`config.mk`:
```
export PLATFORM = ihp-sg13g2
export DESIGN_NAME = fast_frame_scheduler
export DESIGN_NICKNAME = d
export VERILOG_FILES = /design/src/rtl/fast_sched_pkg.sv /design/src/rtl/rr_arbiter.sv /design/src/rtl/fast_frame_scheduler.sv
export SDC_FILE = /design/constraint.sdc
export NUM_CORES = 1
export LEC_CHECK = 0
export ABC_AREA = 1
export BUFFER_PORTS_ARGS = -buffer_cell sg13g2_buf_4
export CAP_MARGIN = 40
export CORE_MARGIN = 30
export CORE_UTILIZATION = 50
export CTS_CLUSTER_SIZE = 4
export DETAILED_ROUTE_END_ITERATION = 8
export PLACE_DENSITY = 0.79
export SYNTH_ARGS = -nofsm -noshare
export SYNTH_HDL_FRONTEND = slang
export SYNTH_HIERARCHICAL = 1
export SYNTH_SLANG_ARGS = --single-unit
```
`constraint.sdc`:
```
create_clock -name i_clk -period 1.36 [get_ports i_clk]
set_input_delay 0.068 -clock i_clk [delete_from_list [all_inputs] [get_ports i_clk]]
set_output_delay 0.068 -clock i_clk [all_outputs]
set_load 0.05 [all_outputs]
```
`src/rtl/fast_sched_pkg.sv`:
```
// Shared types and widths for the FAST detector frame scheduler.
package fast_sched_pkg;

    localparam int unsigned PIX_CNT_W = 20;
    localparam int unsigned CYC_CNT_W = 21;
    localparam int unsigned ID_W      = 2;
    localparam int unsigned PIX_W     = 8;
    localparam int unsigned COORD_W   = 10;
    localparam int unsigned SCORE_W   = 8;
    localparam int unsigned TO_CNT_W  = 8;

    typedef enum logic [2:0] {
        ST_IDLE     = 3'd0,
        ST_STREAM   = 3'd1,
        ST_WAIT_END = 3'd2,
        ST_DRAIN    = 3'd3,
        ST_DONE     = 3'd4
    } state_t;

    // Tagged keypoint payload handed to the descriptor stage.
    typedef struct packed {
        logic [COORD_W-1:0] x;
        logic [COORD_W-1:0] y;
        logic [SCORE_W-1:0] score;
        logic [ID_W-1:0]    src;
    } kp_t;

endpackage

```
`src/rtl/rr_arbiter.sv`:
```
// Combinational round-robin pick: first requester at or after the pointer.
module rr_arbiter
    import fast_sched_pkg::*;
#(
    parameter int unsigned N_SRC = 2
) (
    input  logic [N_SRC-1:0] req,
    input  logic [ID_W-1:0]  ptr,
    output logic [N_SRC-1:0] grant_c,
    output logic [ID_W-1:0]  id_c,
    output logic             any_c
);

    // Search ptr..N_SRC-1 first, then wrap to 0..ptr-1.
    always_comb begin
        grant_c = '0;
        id_c    = '0;
        any_c   = 1'b0;
        for (int unsigned k = 0; k < N_SRC; k++) begin
            if (!any_c && req[k] && (k >= 32'(ptr))) begin
                grant_c[k] = 1'b1;
                id_c       = ID_W'(k);
                any_c      = 1'b1;
            end
        end
        for (int unsigned k = 0; k < N_SRC; k++) begin
            if (!any_c && req[k]) begin
                grant_c[k] = 1'b1;
                id_c       = ID_W'(k);
                any_c      = 1'b1;
            end
        end
    end

endmodule

```
`src/rtl/fast_frame_scheduler.sv`:
```
// Frame-granular scheduler sharing one FAST detector between N_SRC pixel sources.
module fast_frame_scheduler
    import fast_sched_pkg::*;
#(
    parameter int unsigned WIDTH       = 640,
    parameter int unsigned HEIGHT      = 480,
    parameter int unsigned N_SRC       = 2,
    parameter int unsigned KP_LATENCY  = 1930,
    parameter int unsigned BORDER      = 3,
    parameter int unsigned END_TIMEOUT = 4
) (
    input  logic                   i_clk,
    input  logic                   i_rst_n,
    input  logic [N_SRC-1:0]       i_req,
    input  logic [PIX_W*N_SRC-1:0] i_pix,
    input  logic [N_SRC-1:0]       i_pix_valid,
    output logic [N_SRC-1:0]       o_src_ready,
    output logic                   o_det_start,
    output logic [7:0]             o_det_pixel,
    input  logic                   i_det_end,
    input  logic                   i_det_flag,
    input  logic [7:0]             i_det_score,
    output logic                   o_kp_valid,
    output logic [9:0]             o_kp_x,
    output logic [9:0]             o_kp_y,
    output logic [7:0]             o_kp_score,
    output logic [1:0]             o_kp_src,
    output logic                   o_frame_done,
    output logic [1:0]             o_done_src,
    output logic                   o_busy,
    output logic                   o_underrun,
    output logic                   o_end_timeout
);

    localparam int unsigned FRAME_PIX = WIDTH * HEIGHT;
    localparam logic [PIX_CNT_W-1:0] LAST_PIX  = PIX_CNT_W'(FRAME_PIX - 1);
    localparam logic [PIX_CNT_W-1:0] FRAME_END = PIX_CNT_W'(FRAME_PIX);
    localparam logic [CYC_CNT_W-1:0] LAT       = CYC_CNT_W'(KP_LATENCY);
    localparam logic [COORD_W-1:0]   X_LAST    = COORD_W'(WIDTH - 1);
    localparam logic [COORD_W-1:0]   X_LO      = COORD_W'(BORDER);
    localparam logic [COORD_W-1:0]   X_HI      = COORD_W'(WIDTH - BORDER);
    localparam logic [COORD_W-1:0]   Y_LO      = COORD_W'(BORDER);
    localparam logic [COORD_W-1:0]   Y_HI      = COORD_W'(HEIGHT - BORDER);
    localparam logic [TO_CNT_W-1:0]  TO_LAST   = TO_CNT_W'(END_TIMEOUT - 1);

    state_t               state_q, state_d;
    logic                 grant_load, end_timeout_set;
    logic [ID_W-1:0]      g_q, ptr_q;
    logic [PIX_CNT_W-1:0] pix_cnt_q, tag_cnt_q;
    logic [CYC_CNT_W-1:0] cyc_q;
    logic [COORD_W-1:0]   tag_x_q, tag_y_q;
    logic [TO_CNT_W-1:0]  to_cnt_q;
    kp_t                  kp_q;

    logic [N_SRC-1:0]     arb_grant;
    logic [ID_W-1:0]      arb_id;
    logic                 arb_any;
    logic [PIX_W-1:0]     sel_pix;
    logic                 sel_valid;
    logic                 frame_active, tag_live, in_border, kp_hit;

    rr_arbiter #(.N_SRC(N_SRC)) u_arb (
        .req     (i_req),
        .ptr     (ptr_q),
        .grant_c (arb_grant),
        .id_c    (arb_id),
        .any_c   (arb_any)
    );

    // Pixel and valid of the currently granted source.
    always_comb begin
        sel_pix   = '0;
        sel_valid = 1'b0;
        for (int unsigned k = 0; k < N_SRC; k++) begin
            if (g_q == ID_W'(k)) begin
                sel_pix   = i_pix[PIX_W*k +: PIX_W];
                sel_valid = i_pix_valid[k];
            end
        end
    end

    // Detector pixel must coincide with the ready cycle, so it is a mux of registered control.
    assign o_det_pixel = (state_q == ST_STREAM && sel_valid) ? sel_pix : '0;

    // Tag position tracking and border/window qualification of detector flags.
    always_comb begin
        frame_active = (state_q == ST_STREAM) || (state_q == ST_WAIT_END) || (state_q == ST_DRAIN);
        tag_live     = frame_active && (cyc_q >= LAT) && (tag_cnt_q < FRAME_END);
        in_border    = (tag_x_q < X_LO) || (tag_x_q >= X_HI) || (tag_y_q < Y_LO) || (tag_y_q >= Y_HI);
        kp_hit       = i_det_flag && tag_live && !in_border;
    end

    // Next-state logic.
    always_comb begin
        state_d         = state_q;
        grant_load      = 1'b0;
        end_timeout_set = 1'b0;
        case (state_q)
            ST_IDLE: begin
                if (arb_any) begin
                    state_d    = ST_STREAM;
                    grant_load = 1'b1;
                end
            end
            ST_STREAM: begin
                if (pix_cnt_q == LAST_PIX) state_d = ST_WAIT_END;
            end
            ST_WAIT_END: begin
                if (i_det_end) begin
                    state_d = ST_DRAIN;
                end else if (to_cnt_q == TO_LAST) begin
                    state_d         = ST_DRAIN;
                    end_timeout_set = 1'b1;
                end
            end
            ST_DRAIN: begin
                if (tag_cnt_q == FRAME_END) state_d = ST_DONE;
            end
            ST_DONE:  state_d = ST_IDLE;
            default:  state_d = ST_IDLE;
        endcase
    end

    // State register.
    always_ff @(posedge i_clk or negedge i_rst_n) begin
        if (!i_rst_n) state_q <= ST_IDLE;
        else          state_q <= state_d;
    end

    // Grant, pointer, counters and registered control outputs.
    always_ff @(posedge i_clk or negedge i_rst_n) begin
        if (!i_rst_n) begin
            g_q           <= '0;
            ptr_q         <= '0;
            pix_cnt_q     <= '0;
            cyc_q         <= '0;
            to_cnt_q      <= '0;
            o_src_ready   <= '0;
            o_det_start   <= 1'b0;
            o_busy        <= 1'b0;
            o_frame_done  <= 1'b0;
            o_done_src    <= '0;
            o_underrun    <= 1'b0;
            o_end_timeout <= 1'b0;
        end else begin
            o_det_start  <= grant_load;
            o_busy       <= (state_d != ST_IDLE);
            o_frame_done <= (state_d == ST_DONE);
            o_done_src   <= (state_d == ST_DONE) ? g_q : '0;

            if (grant_load)                o_src_ready <= arb_grant;
            else if (state_d != ST_STREAM) o_src_ready <= '0;

            if (grant_load) g_q <= arb_id;

            if (state_q == ST_DONE)
                ptr_q <= (g_q == ID_W'(N_SRC - 1)) ? '0 : g_q + ID_W'(1);

            if (grant_load)                                o_underrun <= 1'b0;
            else if (state_q == ST_STREAM && !sel_valid)   o_underrun <= 1'b1;

            if (grant_load)           o_end_timeout <= 1'b0;
            else if (end_timeout_set) o_end_timeout <= 1'b1;

            if (grant_load)                pix_cnt_q <= '0;
            else if (state_q == ST_STREAM) pix_cnt_q <= pix_cnt_q + PIX_CNT_W'(1);

            if (state_q != ST_WAIT_END) to_cnt_q <= '0;
            else                        to_cnt_q <= to_cnt_q + TO_CNT_W'(1);

            // Saturates at the latency; only the crossing matters.
            if (grant_load)                      cyc_q <= '0;
            else if (frame_active && cyc_q < LAT) cyc_q <= cyc_q + CYC_CNT_W'(1);
        end
    end

    // Raster position of the pixel whose detector result is arriving now.
    always_ff @(posedge i_clk or negedge i_rst_n) begin
        if (!i_rst_n) begin
            tag_cnt_q <= '0;
            tag_x_q   <= '0;
            tag_y_q   <= '0;
        end else if (grant_load) begin
            tag_cnt_q <= '0;
            tag_x_q   <= '0;
            tag_y_q   <= '0;
        end else if (tag_live) begin
            tag_cnt_q <= tag_cnt_q + PIX_CNT_W'(1);
            if (tag_x_q == X_LAST) begin
                tag_x_q <= '0;
                tag_y_q <= tag_y_q + COORD_W'(1);
            end else begin
                tag_x_q <= tag_x_q + COORD_W'(1);
            end
        end
    end

    // Registered keypoint output; payload held until the next accepted flag.
    always_ff @(posedge i_clk or negedge i_rst_n) begin
        if (!i_rst_n) begin
            o_kp_valid <= 1'b0;
            kp_q       <= '0;
        end else begin
            o_kp_valid <= kp_hit;
            if (kp_hit) begin
                kp_q.x     <= tag_x_q;
                kp_q.y     <= tag_y_q;
                kp_q.score <= i_det_score;
                kp_q.src   <= g_q;
            end
        end
    end

    assign o_kp_x     = kp_q.x;
    assign o_kp_y     = kp_q.y;
    assign o_kp_score = kp_q.score;
    assign o_kp_src   = kp_q.src;

endmodule

```
==> metrics.cfg, run 1 <==
[clocking]
cts_tree = built
clock_latency_ns = 0.38
cts-root-buf = buf_8
cts_buffers = 49
clkSinkCount = 135
cts_max_path_buffers = 3
cts.clk_slew.worst_paths_ns = 0.02
h-tree-depth = 5

[place]
routabilityCongestion = 0.5422
placed_cells = 883
post-place-ws_ns = -0.1788
dpl.hpwl_mm = 17.24
io_buffers = 79

[sta]
hold_slack_ns = 0.05118
setup_viol = 80
drv_fanout = 1
setup_ws_ns = -0.2693
fin_crit_ns = 1.629
rsz0062_at_grt = true
relSlewSlack_pct = 87.59
finalCritPeriodShare_pct = 119.8
hold_viol_final = 0
fmax_ghz = 0.6138
setup-tns-final_ns = -11.66
tightest_slew_ns = 0.3112
fin_skew_ns = 0.02495
slew_violations = 0

[die]
start_util_pct = 50.80
core_area_um2 = 22010
die_h_um = 209.5
n_tap_cell = 0
fp-row-count = 39
ioPinCount = 80
die_x_um = 209.5
die-area_um2 = 43900

[yosys]
synth.most_common_cell = dfrbpq_1
synth_cell_types = 28
synth_common_cells = dfrbpq_1 (135), nor2_1 (101), inv_1 (97), nand2_1 (83), nor3_1 (69)
yosys-top-cells-area = dfrbpq_1 (59%), nor2_1 (6.6%), nor3_1 (5.6%)
avgSynthCellArea_um2 = 16.22
synth_top_area_share_pct = 59.16
ys_ff_latch = 135
synth_fp_nets = 721
ys_warn_count = 4
synth_top_area_cell = dfrbpq_1
synth-main-ff-cell = dfrbpq_1
synth_cells = 689
yosysSeqAreaShare_pct = 59.16
netlist_area_um2 = 11180

[drt]
routed_via_density = 6.363
firstDrtPassIters = 4
wl_mm = 29.98
drc_errors = 0
ant_nets = 0
vias = 6465
wire_per_inst_um = 29.51
drtIter0Drc = 380

[setup_path]
endpoint_kind = register
cp.arrival_ns = 1.85
path_max_fanout = 7
rr_worst_depth = 12
start_kind = register
path_class = reg2reg
crit_required_ns = 1.58

[global_route]
grt_pass1_wl_mm = 40.49
grt_max_degree = 17
grt_overflow = 0
antenna_found_initial = 0
grt.total_usage_pct = 7.752
grt_pass1_vias = 5942

[final_layout]
regArea_um2 = 6624
finalNonFillerCells = 1016
fillers = 750
syn_to_final_growth_pct = 49.03
drive_gt1_share_pct = 30.71
antenna_cells = 0
multi_input_area_um2 = 4324
fin_nets = 1043

[power_and_ir_drop]
combPwrFrac_pct = 1.5
clock_power_share_pct = 48.5
ir_drop_uv = 14080
netSwitchingFraction_pct = 15.23
power_mw = 10.27
pwr_density_cell_nw_per_um2 = 616.2
p_leak_nw = 525.2
p_int_mw = 8.701
switching_power_mw = 1.563
seqPwrFrac_pct = 50.0

[run]
drv_cap = 0

[min_path]
hold_class = in2async

[outcome]
run_status = complete, but fails checks
violations = fanout limit, setup timing

## state kept, by name, summed over array words and instances (netlist names), 2 cells and up
signal       flops
cyc_q           21
g_q              2
o_done_src       2
o_kp_score       8
o_kp_src         2
o_kp_x          10
o_kp_y          10
o_src_ready      2
pix_cnt_q       20
ptr_q            2
state_q          2
tag_cnt_q       20
tag_x_q         10
tag_y_q         10
to_cnt_q         8
## metal layers
layer,routed length (um),vias up,GRT usage [%]
Metal5,14,-,0
Metal4,2961,3,0.3734
Metal3,10840,400,10.75
Metal2,16170,3038,21.07
Metal1,-,3024,-
## power groups by stage
stage | Clock (mW) | Combinational, mW | Sequential, mW
global placement | 0 | 0.120 | 5.17
floorplan | 0 | 0.00514 | 5.17
finish | 4.98 | 0.152 | 5.13
global route | 5.19 | 0.162 | 5.13
detailed placement | 0 | 0.125 | 5.17
CTS | 4.96 | 0.149 | 5.13
## final cells by class
class,count,area share (%)
Clock buffer,49,9.029
Inverter,99,3.605
Tie cell,1,0.04356
Multi-Input combinational cell,434,25.95
Timing Repair Buffer,291,21.38
Clock inverter,7,0.2287
Sequential cell,135,39.76
## cell usage in the layout, fill, tap and decap left out, types with 7 or more instances in the layout
| cell | instances |
|---|---|
| buf_1 | 147 |
| dfrbpq_1 | 129 |
| inv_1 | 86 |
| nor2_1 | 75 |
| buf_4 | 73 |
| buf_8 | 56 |
| nand2_1 | 54 |
| o21ai_1 | 43 |
| nor3_1 | 42 |
| nor3_2 | 34 |
| nand2_2 | 32 |
| nor2_2 | 27 |
| buf_16 | 26 |
| buf_2 | 25 |
| nand3_1 | 20 |
| nand4_1 | 19 |
| nor2b_1 | 18 |
| inv_2 | 15 |
| a21oi_1 | 14 |
| dlygate4sd3_1 | 13 |
| a22oi_1 | 11 |
| mux2_1 | 9 |
| nor4_1 | 7 |
## through the flow
stage	utilization (%)	area, um2
after floorplan	-	11190
after CTS	71.71	15780
after global placement	60.19	13250
final	75.70	16660
after global routing	75.70	16660
after detailed placement	60.19	13250
## critical path: stages (launching register included)
cell,delay (ns)
dfrbpq_1,0.20
inv_1,0.11
nand3_1,0.16
nor2_1,0.16
nand4_1,0.24
nand4_1,0.12
nor3_1,0.07
nand2_2,0.04
buf_8,0.10
buf_16,0.08
buf_16,0.07
nand2_2,0.04
o21ai_1,0.07
## logic make-up after synthesis
logic type	synth area share (%)
other	0.06493
buffers and inverters	6.217
xor gates and xnor gates	0.1299
and+or+nand+nor	26.47
muxes	1.461
AOI/OAI and AO/OA	6.489
DFF	59.16
## worst paths after layout
check	startpoint	slack [ns]	end
setup / recovery	tag_x_q[4]	-0.27	o_kp_src[1]
setup reg to reg	tag_x_q[4]	-0.27	o_kp_src[1]
hold / removal	i_rst_n	0.05	cyc_q[12]
hold reg to reg	to_cnt_q[0]	0.27	to_cnt_q[0]
min in group i_clk	i_det_flag	0.22	o_kp_valid
max in group asynchronous	i_rst_n	0.90	state_q[0]
## timing repair
item	CTS	global route
gates resized for setup	71	122
pin swaps	24	50
setup buffers	61	26
endpoints found under the setup margin	84	118
hold buffers	13	0
endpoints found under the hold margin	12	0
(Power assumes the default switching activity.)
==> run 2: changes to the inputs <==
--- a/config.mk
+++ b/config.mk
@@ -13,6 +13,7 @@
 export CTS_CLUSTER_SIZE = 4
 export DETAILED_ROUTE_END_ITERATION = 8
 export PLACE_DENSITY = 0.79
+export SETUP_SLACK_MARGIN = 0.02
 export SYNTH_ARGS = -nofsm -noshare
 export SYNTH_HDL_FRONTEND = slang
 export SYNTH_HIERARCHICAL = 1
==> run 2 against run 1 <==
  * The run still ends with fanout limit, setup timing unresolved
  * Critical path type unchanged
  * Non-clock buffer count rose by 15
  * Largest power group unchanged
  * Worst setup slack worse by 0.11 ns
  * Critical path depth did not move
==> metrics.cfg, run 2 (synthesized netlist as in run 1, its figures left out) <==
[final_layout]
mostFrequentLayoutCells = buf_1 (150), dfrbpq_1 (125), inv_1 (82)
antenna_cells = 0
top_register = cyc_q
top_regs = cyc_q x21, pix_cnt_q x20, tag_cnt_q x20
syn_to_final_growth_pct = 52.98
final_common_cell = buf_1
drive_gt1_share_pct = 35.85
final_area_um2 = 17100
fin_nets = 1058
largest_reg_flops = 21

[global_route]
grt_overflow = 0
grt_max_degree = 17
grt_pass1_vias = 6132
antenna_found_initial = 0
grt.total_usage_pct = 8.223
grt_pass1_wl_mm = 42.52

[power_and_ir_drop]
netSwitchingFraction_pct = 16.18
seqPwrFrac_pct = 49.3
switching_power_mw = 1.682
ir_drop_uv = 13110
p_int_mw = 8.711
pwr_density_cell_nw_per_um2 = 607.8
p_leak_nw = 514.6
clock_power_share_pct = 49.2
combPwrFrac_pct = 1.5

[clocking]
cts.clk_slew.worst_paths_ns = 0.03
cts_tree = built
cts-root-buf = buf_8
h-tree-depth = 5
cts_max_path_buffers = 3
cts_buffers = 49
clock_latency_ns = 0.37
clkSinkCount = 135

[die]
die-area_um2 = 43900
core_area_um2 = 22010
fp-row-count = 39
start_util_pct = 50.80
ioPinCount = 80
n_tap_cell = 0
die_x_um = 209.5
die_h_um = 209.5

[setup_path]
cp-startpoint = tag_cnt_q[1]
r2r_start = tag_cnt_q[1]
path_class = reg2reg
endpoint_kind = register
cp.arrival_ns = 1.95
path_max_fanout = 3
crit_required_ns = 1.57
start_kind = register

[drt]
metal2_length_mm = 18.33
vias = 7038
routed_via_density = 6.820
routed-wl-metal4_mm = 4.382
wl_mm = 35.65
drc_errors = 0
wire_per_inst_um = 34.55
metal3WireLength_mm = 12.91
top_layer = Metal5
ant_nets = 0
firstDrtPassIters = 5
drtIter0Drc = 661

[sta]
setup_ws_ns = -0.3789
fmax_ghz = 0.5751
slew_violations = 0
hold_viol_final = 0
setup-tns-final_ns = -11.00
setup_viol = 85
tightest_slew_ns = 0.3374
hold_slack_ns = 0.09635
rsz0062_at_grt = true
relSlewSlack_pct = 86.54
fin_skew_ns = 0.007855
fin_crit_ns = 1.739
drv_fanout = 1
finalCritPeriodShare_pct = 127.9

[place]
dpl.hpwl_mm = 17.45
routabilityCongestion = 0.5558
io_buffers = 79
post-place-ws_ns = -0.1520
place_area_um2 = 13200

[min_path]
hold_class = in2async

[outcome]
run_status = complete, but fails checks
violations = fanout limit, setup timing

[run]
drv_cap = 0

-- run 2: layout make-up --
type | count | area [um2]
Sequential cell | 135 | 6632
Fill cell | 691 | 4906
Multi-Input combinational cell | 434 | 4485
Timing Repair Buffer | 306 | 3798
Clock buffer | 50 | 1511
Inverter | 99 | 629.6
Clock inverter | 7 | 38.10
Tie cell | 1 | 7.258
-- run 2: timing repair --
action	CTS	global route
endpoints found under the hold margin	13	0
setup buffers	49	56
hold buffers	13	0
pin swaps	28	48
endpoints found under the setup margin	89	120
resized for setup	94	170
-- run 2: through the flow --
stage                     utilization [%]  power (mW)  instances
after floorplan                         -       5.176        689
after global placement              59.98       5.286        878
after detailed placement            59.98       5.289        878
after CTS                           71.53       10.25        992
after global routing                77.71       10.59       1032
final                               77.71       10.39       1032
-- run 2: power by group through the flow --
stage	combinational [mW]	sequential, mW	clock (mW)
floorplan	0.00514	5.17	0
global placement	0.118	5.17	0
detailed placement	0.122	5.17	0
CTS	0.146	5.13	4.97
global route	0.163	5.13	5.30
finish	0.155	5.13	5.11
-- run 2: final timing paths --
path / endpoint / slack (ns) / depth (start not counted)
worst max-delay path: tag_cnt_q[15] / -0.38 / 12
worst min-delay path: tag_x_q[8] / 0.1 / 2
worst max register to register: tag_cnt_q[15] / -0.38 / 12
worst min register to register: to_cnt_q[0] / 0.27 / 1
max in group asynchronous: tag_x_q[5] / 0.84 / 3
min in group i_clk: o_kp_x[6] / 0.16 / 7
-- run 2: metal layers --
layer   GRT usage (%)  up-vias
Metal3          11.41      557
Metal1              -     3065
Metal4         0.7763        6
Metal5              0        -
Metal2          21.95     3410
-- run 2: critical path, cell delays in order, from the launching register on --
cell and delay (ns):
dfrbpq_2 0.19, nand2_2 0.07, nor2b_2 0.07, nand4_1 0.15
nor2b_1 0.13, nand4_1 0.12, buf_2 0.12, nor3_2 0.15
buf_2 0.13, nand2_2 0.10, inv_4 0.05, nand3_1 0.10
a221oi_1 0.19
==> run 3: changes to the inputs <==
--- a/config.mk
+++ b/config.mk
@@ -8,11 +8,10 @@
 export ABC_AREA = 1
 export BUFFER_PORTS_ARGS = -buffer_cell sg13g2_buf_4
 export CAP_MARGIN = 40
-export CORE_MARGIN = 30
-export CORE_UTILIZATION = 50
+export CORE_UTILIZATION = 52
 export CTS_CLUSTER_SIZE = 4
 export DETAILED_ROUTE_END_ITERATION = 8
-export PLACE_DENSITY = 0.79
+export PLACE_DENSITY = 0.82
 export SETUP_SLACK_MARGIN = 0.02
 export SYNTH_ARGS = -nofsm -noshare
 export SYNTH_HDL_FRONTEND = slang
==> run 3 against run 2 <==
  * Register-to-register slack got worse by 0.18 ns
  * Hold slack got worse by 0.039 ns
  * Non-clock buffer count increased by 20
  * Highest routed layer unchanged
  * The run still ends with fanout limit, setup timing unresolved
  * Clock-buffer cell count unchanged
  * Combinational power about the same
==> metrics.cfg, run 3 (synthesized netlist as in run 1, its figures left out) <==
[outcome]
run_status = complete, but fails checks
violations = fanout limit, setup timing

[die]
core_area_um2 = 20960
fp-row-count = 38
n_tap_cell = 0
die-area_um2 = 32990
die_h_um = 181.6
die_x_um = 181.6
ioPinCount = 80
start_util_pct = 53.33

[clocking]
cts_tree = built
cts-root-buf = buf_8
cts.clk_slew.worst_paths_ns = 0.03
clock_latency_ns = 0.37
cts_buffers = 49
clkSinkCount = 135
cts_max_path_buffers = 3
h-tree-depth = 5

[setup_path]
crit_cells = 12
cp_common_cell = nor3_2
cp_slowest_cell = dfrbpq_1
cp.arrival_ns = 2.17
rr_worst_depth = 12
crit_required_ns = 1.61
path_class = reg2reg
endpoint_kind = register
r2r_start = pix_cnt_q[0]
start_kind = register
ff2ff_setup_slack_ns = -0.56
cp.buffers_inverters = 2
max_stage_delay_ns = 0.20
path_max_fanout = 4
path_cells = nand3_1 -> buf_4 -> nor3_2 -> nand4_1 -> nor3_2 -> nand2_2 -> nor3_2 -> nand3_1 -> nor3_2 -> buf_1 -> nand3_1 -> nor2b_1
r2r_end = pix_cnt_q[19]
crit_family = simple AND/OR/NAND/NOR gates

[final_layout]
mostFrequentLayoutCells = buf_1 (155), dfrbpq_1 (125), inv_1 (81)
top_regs = cyc_q x21, pix_cnt_q x20, tag_cnt_q x20
final_common_cell = buf_1
fin_nets = 1078
drive_gt1_share_pct = 37.74
finalNonFillerCells = 1052
top_register = cyc_q
final_area_um2 = 17370
largest_reg_flops = 21
syn_to_final_growth_pct = 55.35
antenna_cells = 0

[drt]
vias = 7386
wl_mm = 38.62
ant_nets = 0
drtIter0Drc = 944
routed-wl-metal4_mm = 6.407
metal2_length_mm = 17.55
metal3WireLength_mm = 14.58
routed_via_density = 7.021
drc_errors = 0
firstDrtPassIters = 5
wire_per_inst_um = 36.71

[sta]
setup_ws_ns = -0.5557
fmax_ghz = 0.5220
fin_skew_ns = 0.01535
rsz0062_at_grt = true
drv_fanout = 1
setup_viol = 98
finalCritPeriodShare_pct = 140.9
relSlewSlack_pct = 86.56
slew_violations = 0
fin_crit_ns = 1.916
tightest_slew_ns = 0.3370
hold_viol_final = 0

[power_and_ir_drop]
pwr_density_cell_nw_per_um2 = 598.0
p_leak_nw = 446.4
power_mw = 10.38
ir_drop_uv = 7484

[global_route]
grtUsagemetal3_pct = 16.98
grt_max_degree = 17
grt.busiest_layer = Metal2
gr-usage-metal4_pct = 1.103
grt_pass1_wl_mm = 46.92
grt_util_metal2_pct = 33.93
grt_pass1_vias = 6436
grt_overflow = 0
grt.total_usage_pct = 12.47
antenna_found_initial = 0

[run]
drv_cap = 0

[place]
io_buffers = 79
routabilityCongestion = 0.5952
placed_cells = 887
dpl.hpwl_mm = 16.52
place_area_um2 = 13310

[min_path]
holdCritStartpoint = i_req[1]
hold_path_depth = 5
hold_end = o_src_ready[1]
hold_class = in2reg

## run 3: area by class of cell
cell class / instances / area [um2]
Inverter: 99 / 638.7
Sequential cell: 135 / 6632
Timing Repair Buffer: 326 / 4017
Clock buffer: 50 / 1511
Fill cell: 560 / 3594
Tie cell: 1 / 7.258
Multi-Input combinational cell: 434 / 4521
Clock inverter: 7 / 38.10
## run 3: report_power, final
| group | internal, mW | switching, mW |
|---|---|---|
| logic | 0.0719 | 0.0846 |
| registers | 5.13 | 0 |
| clock network | 3.51 | 1.59 |
| total | 8.71 | 1.67 |
## run 3: how the worst max path moves through the flow
stage                  start       endpoint  slack [ns]
6_report        pix_cnt_q[0]  pix_cnt_q[19]       -0.56
5_1_grt         pix_cnt_q[0]  pix_cnt_q[19]       -0.66
4_1_cts         pix_cnt_q[1]  pix_cnt_q[17]       -0.18
3_5_place_dp   tag_cnt_q[13]    o_kp_src[1]       -0.17
3_3_place_gp   tag_cnt_q[13]      o_kp_y[8]       -0.08
2_1_floorplan   pix_cnt_q[0]  pix_cnt_q[19]       -0.07
## run 3: layer usage
metal | vias to the layer above | share of wire (%)
Metal1 | 3104 | -
Metal2 | 3479 | 45
Metal3 | 783 | 38
Metal4 | 20 | 17
Metal5 | - | 0.21
## run 3: repair_timing
item / CTS / global route
hold endpoints to repair: 12 / 0
gates cloned: 0 / 0
endpoints found under the setup margin: 87 / 124
pin swaps: 31 / 66
hold buffers: 11 / 0
setup buffers: 83 / 57
gates resized for setup: 115 / 191
## run 3: through the flow
stage | hold slack, ns | setup TNS (ns) | utilization (%) | setup slack [ns]
after floorplan | 0.1650 | -0.2268 | - | -0.06722
after global placement | 0.2581 | -2.079 | 63.52 | -0.08497
after detailed placement | 0.2641 | -5.522 | 63.52 | -0.1688
after CTS | 0.006631 | -2.431 | 76.93 | -0.1849
after global routing | 0.03813 | -25.92 | 82.85 | -0.6586
final | 0.05706 | -16.80 | 82.85 | -0.5557
## run 3: tightest hold or removal path, cell delays in order
cell     delay (ns)
buf_4          0.07
nand3_1        0.04
nand2_1        0.08
inv_1          0.05
o21ai_1        0.08
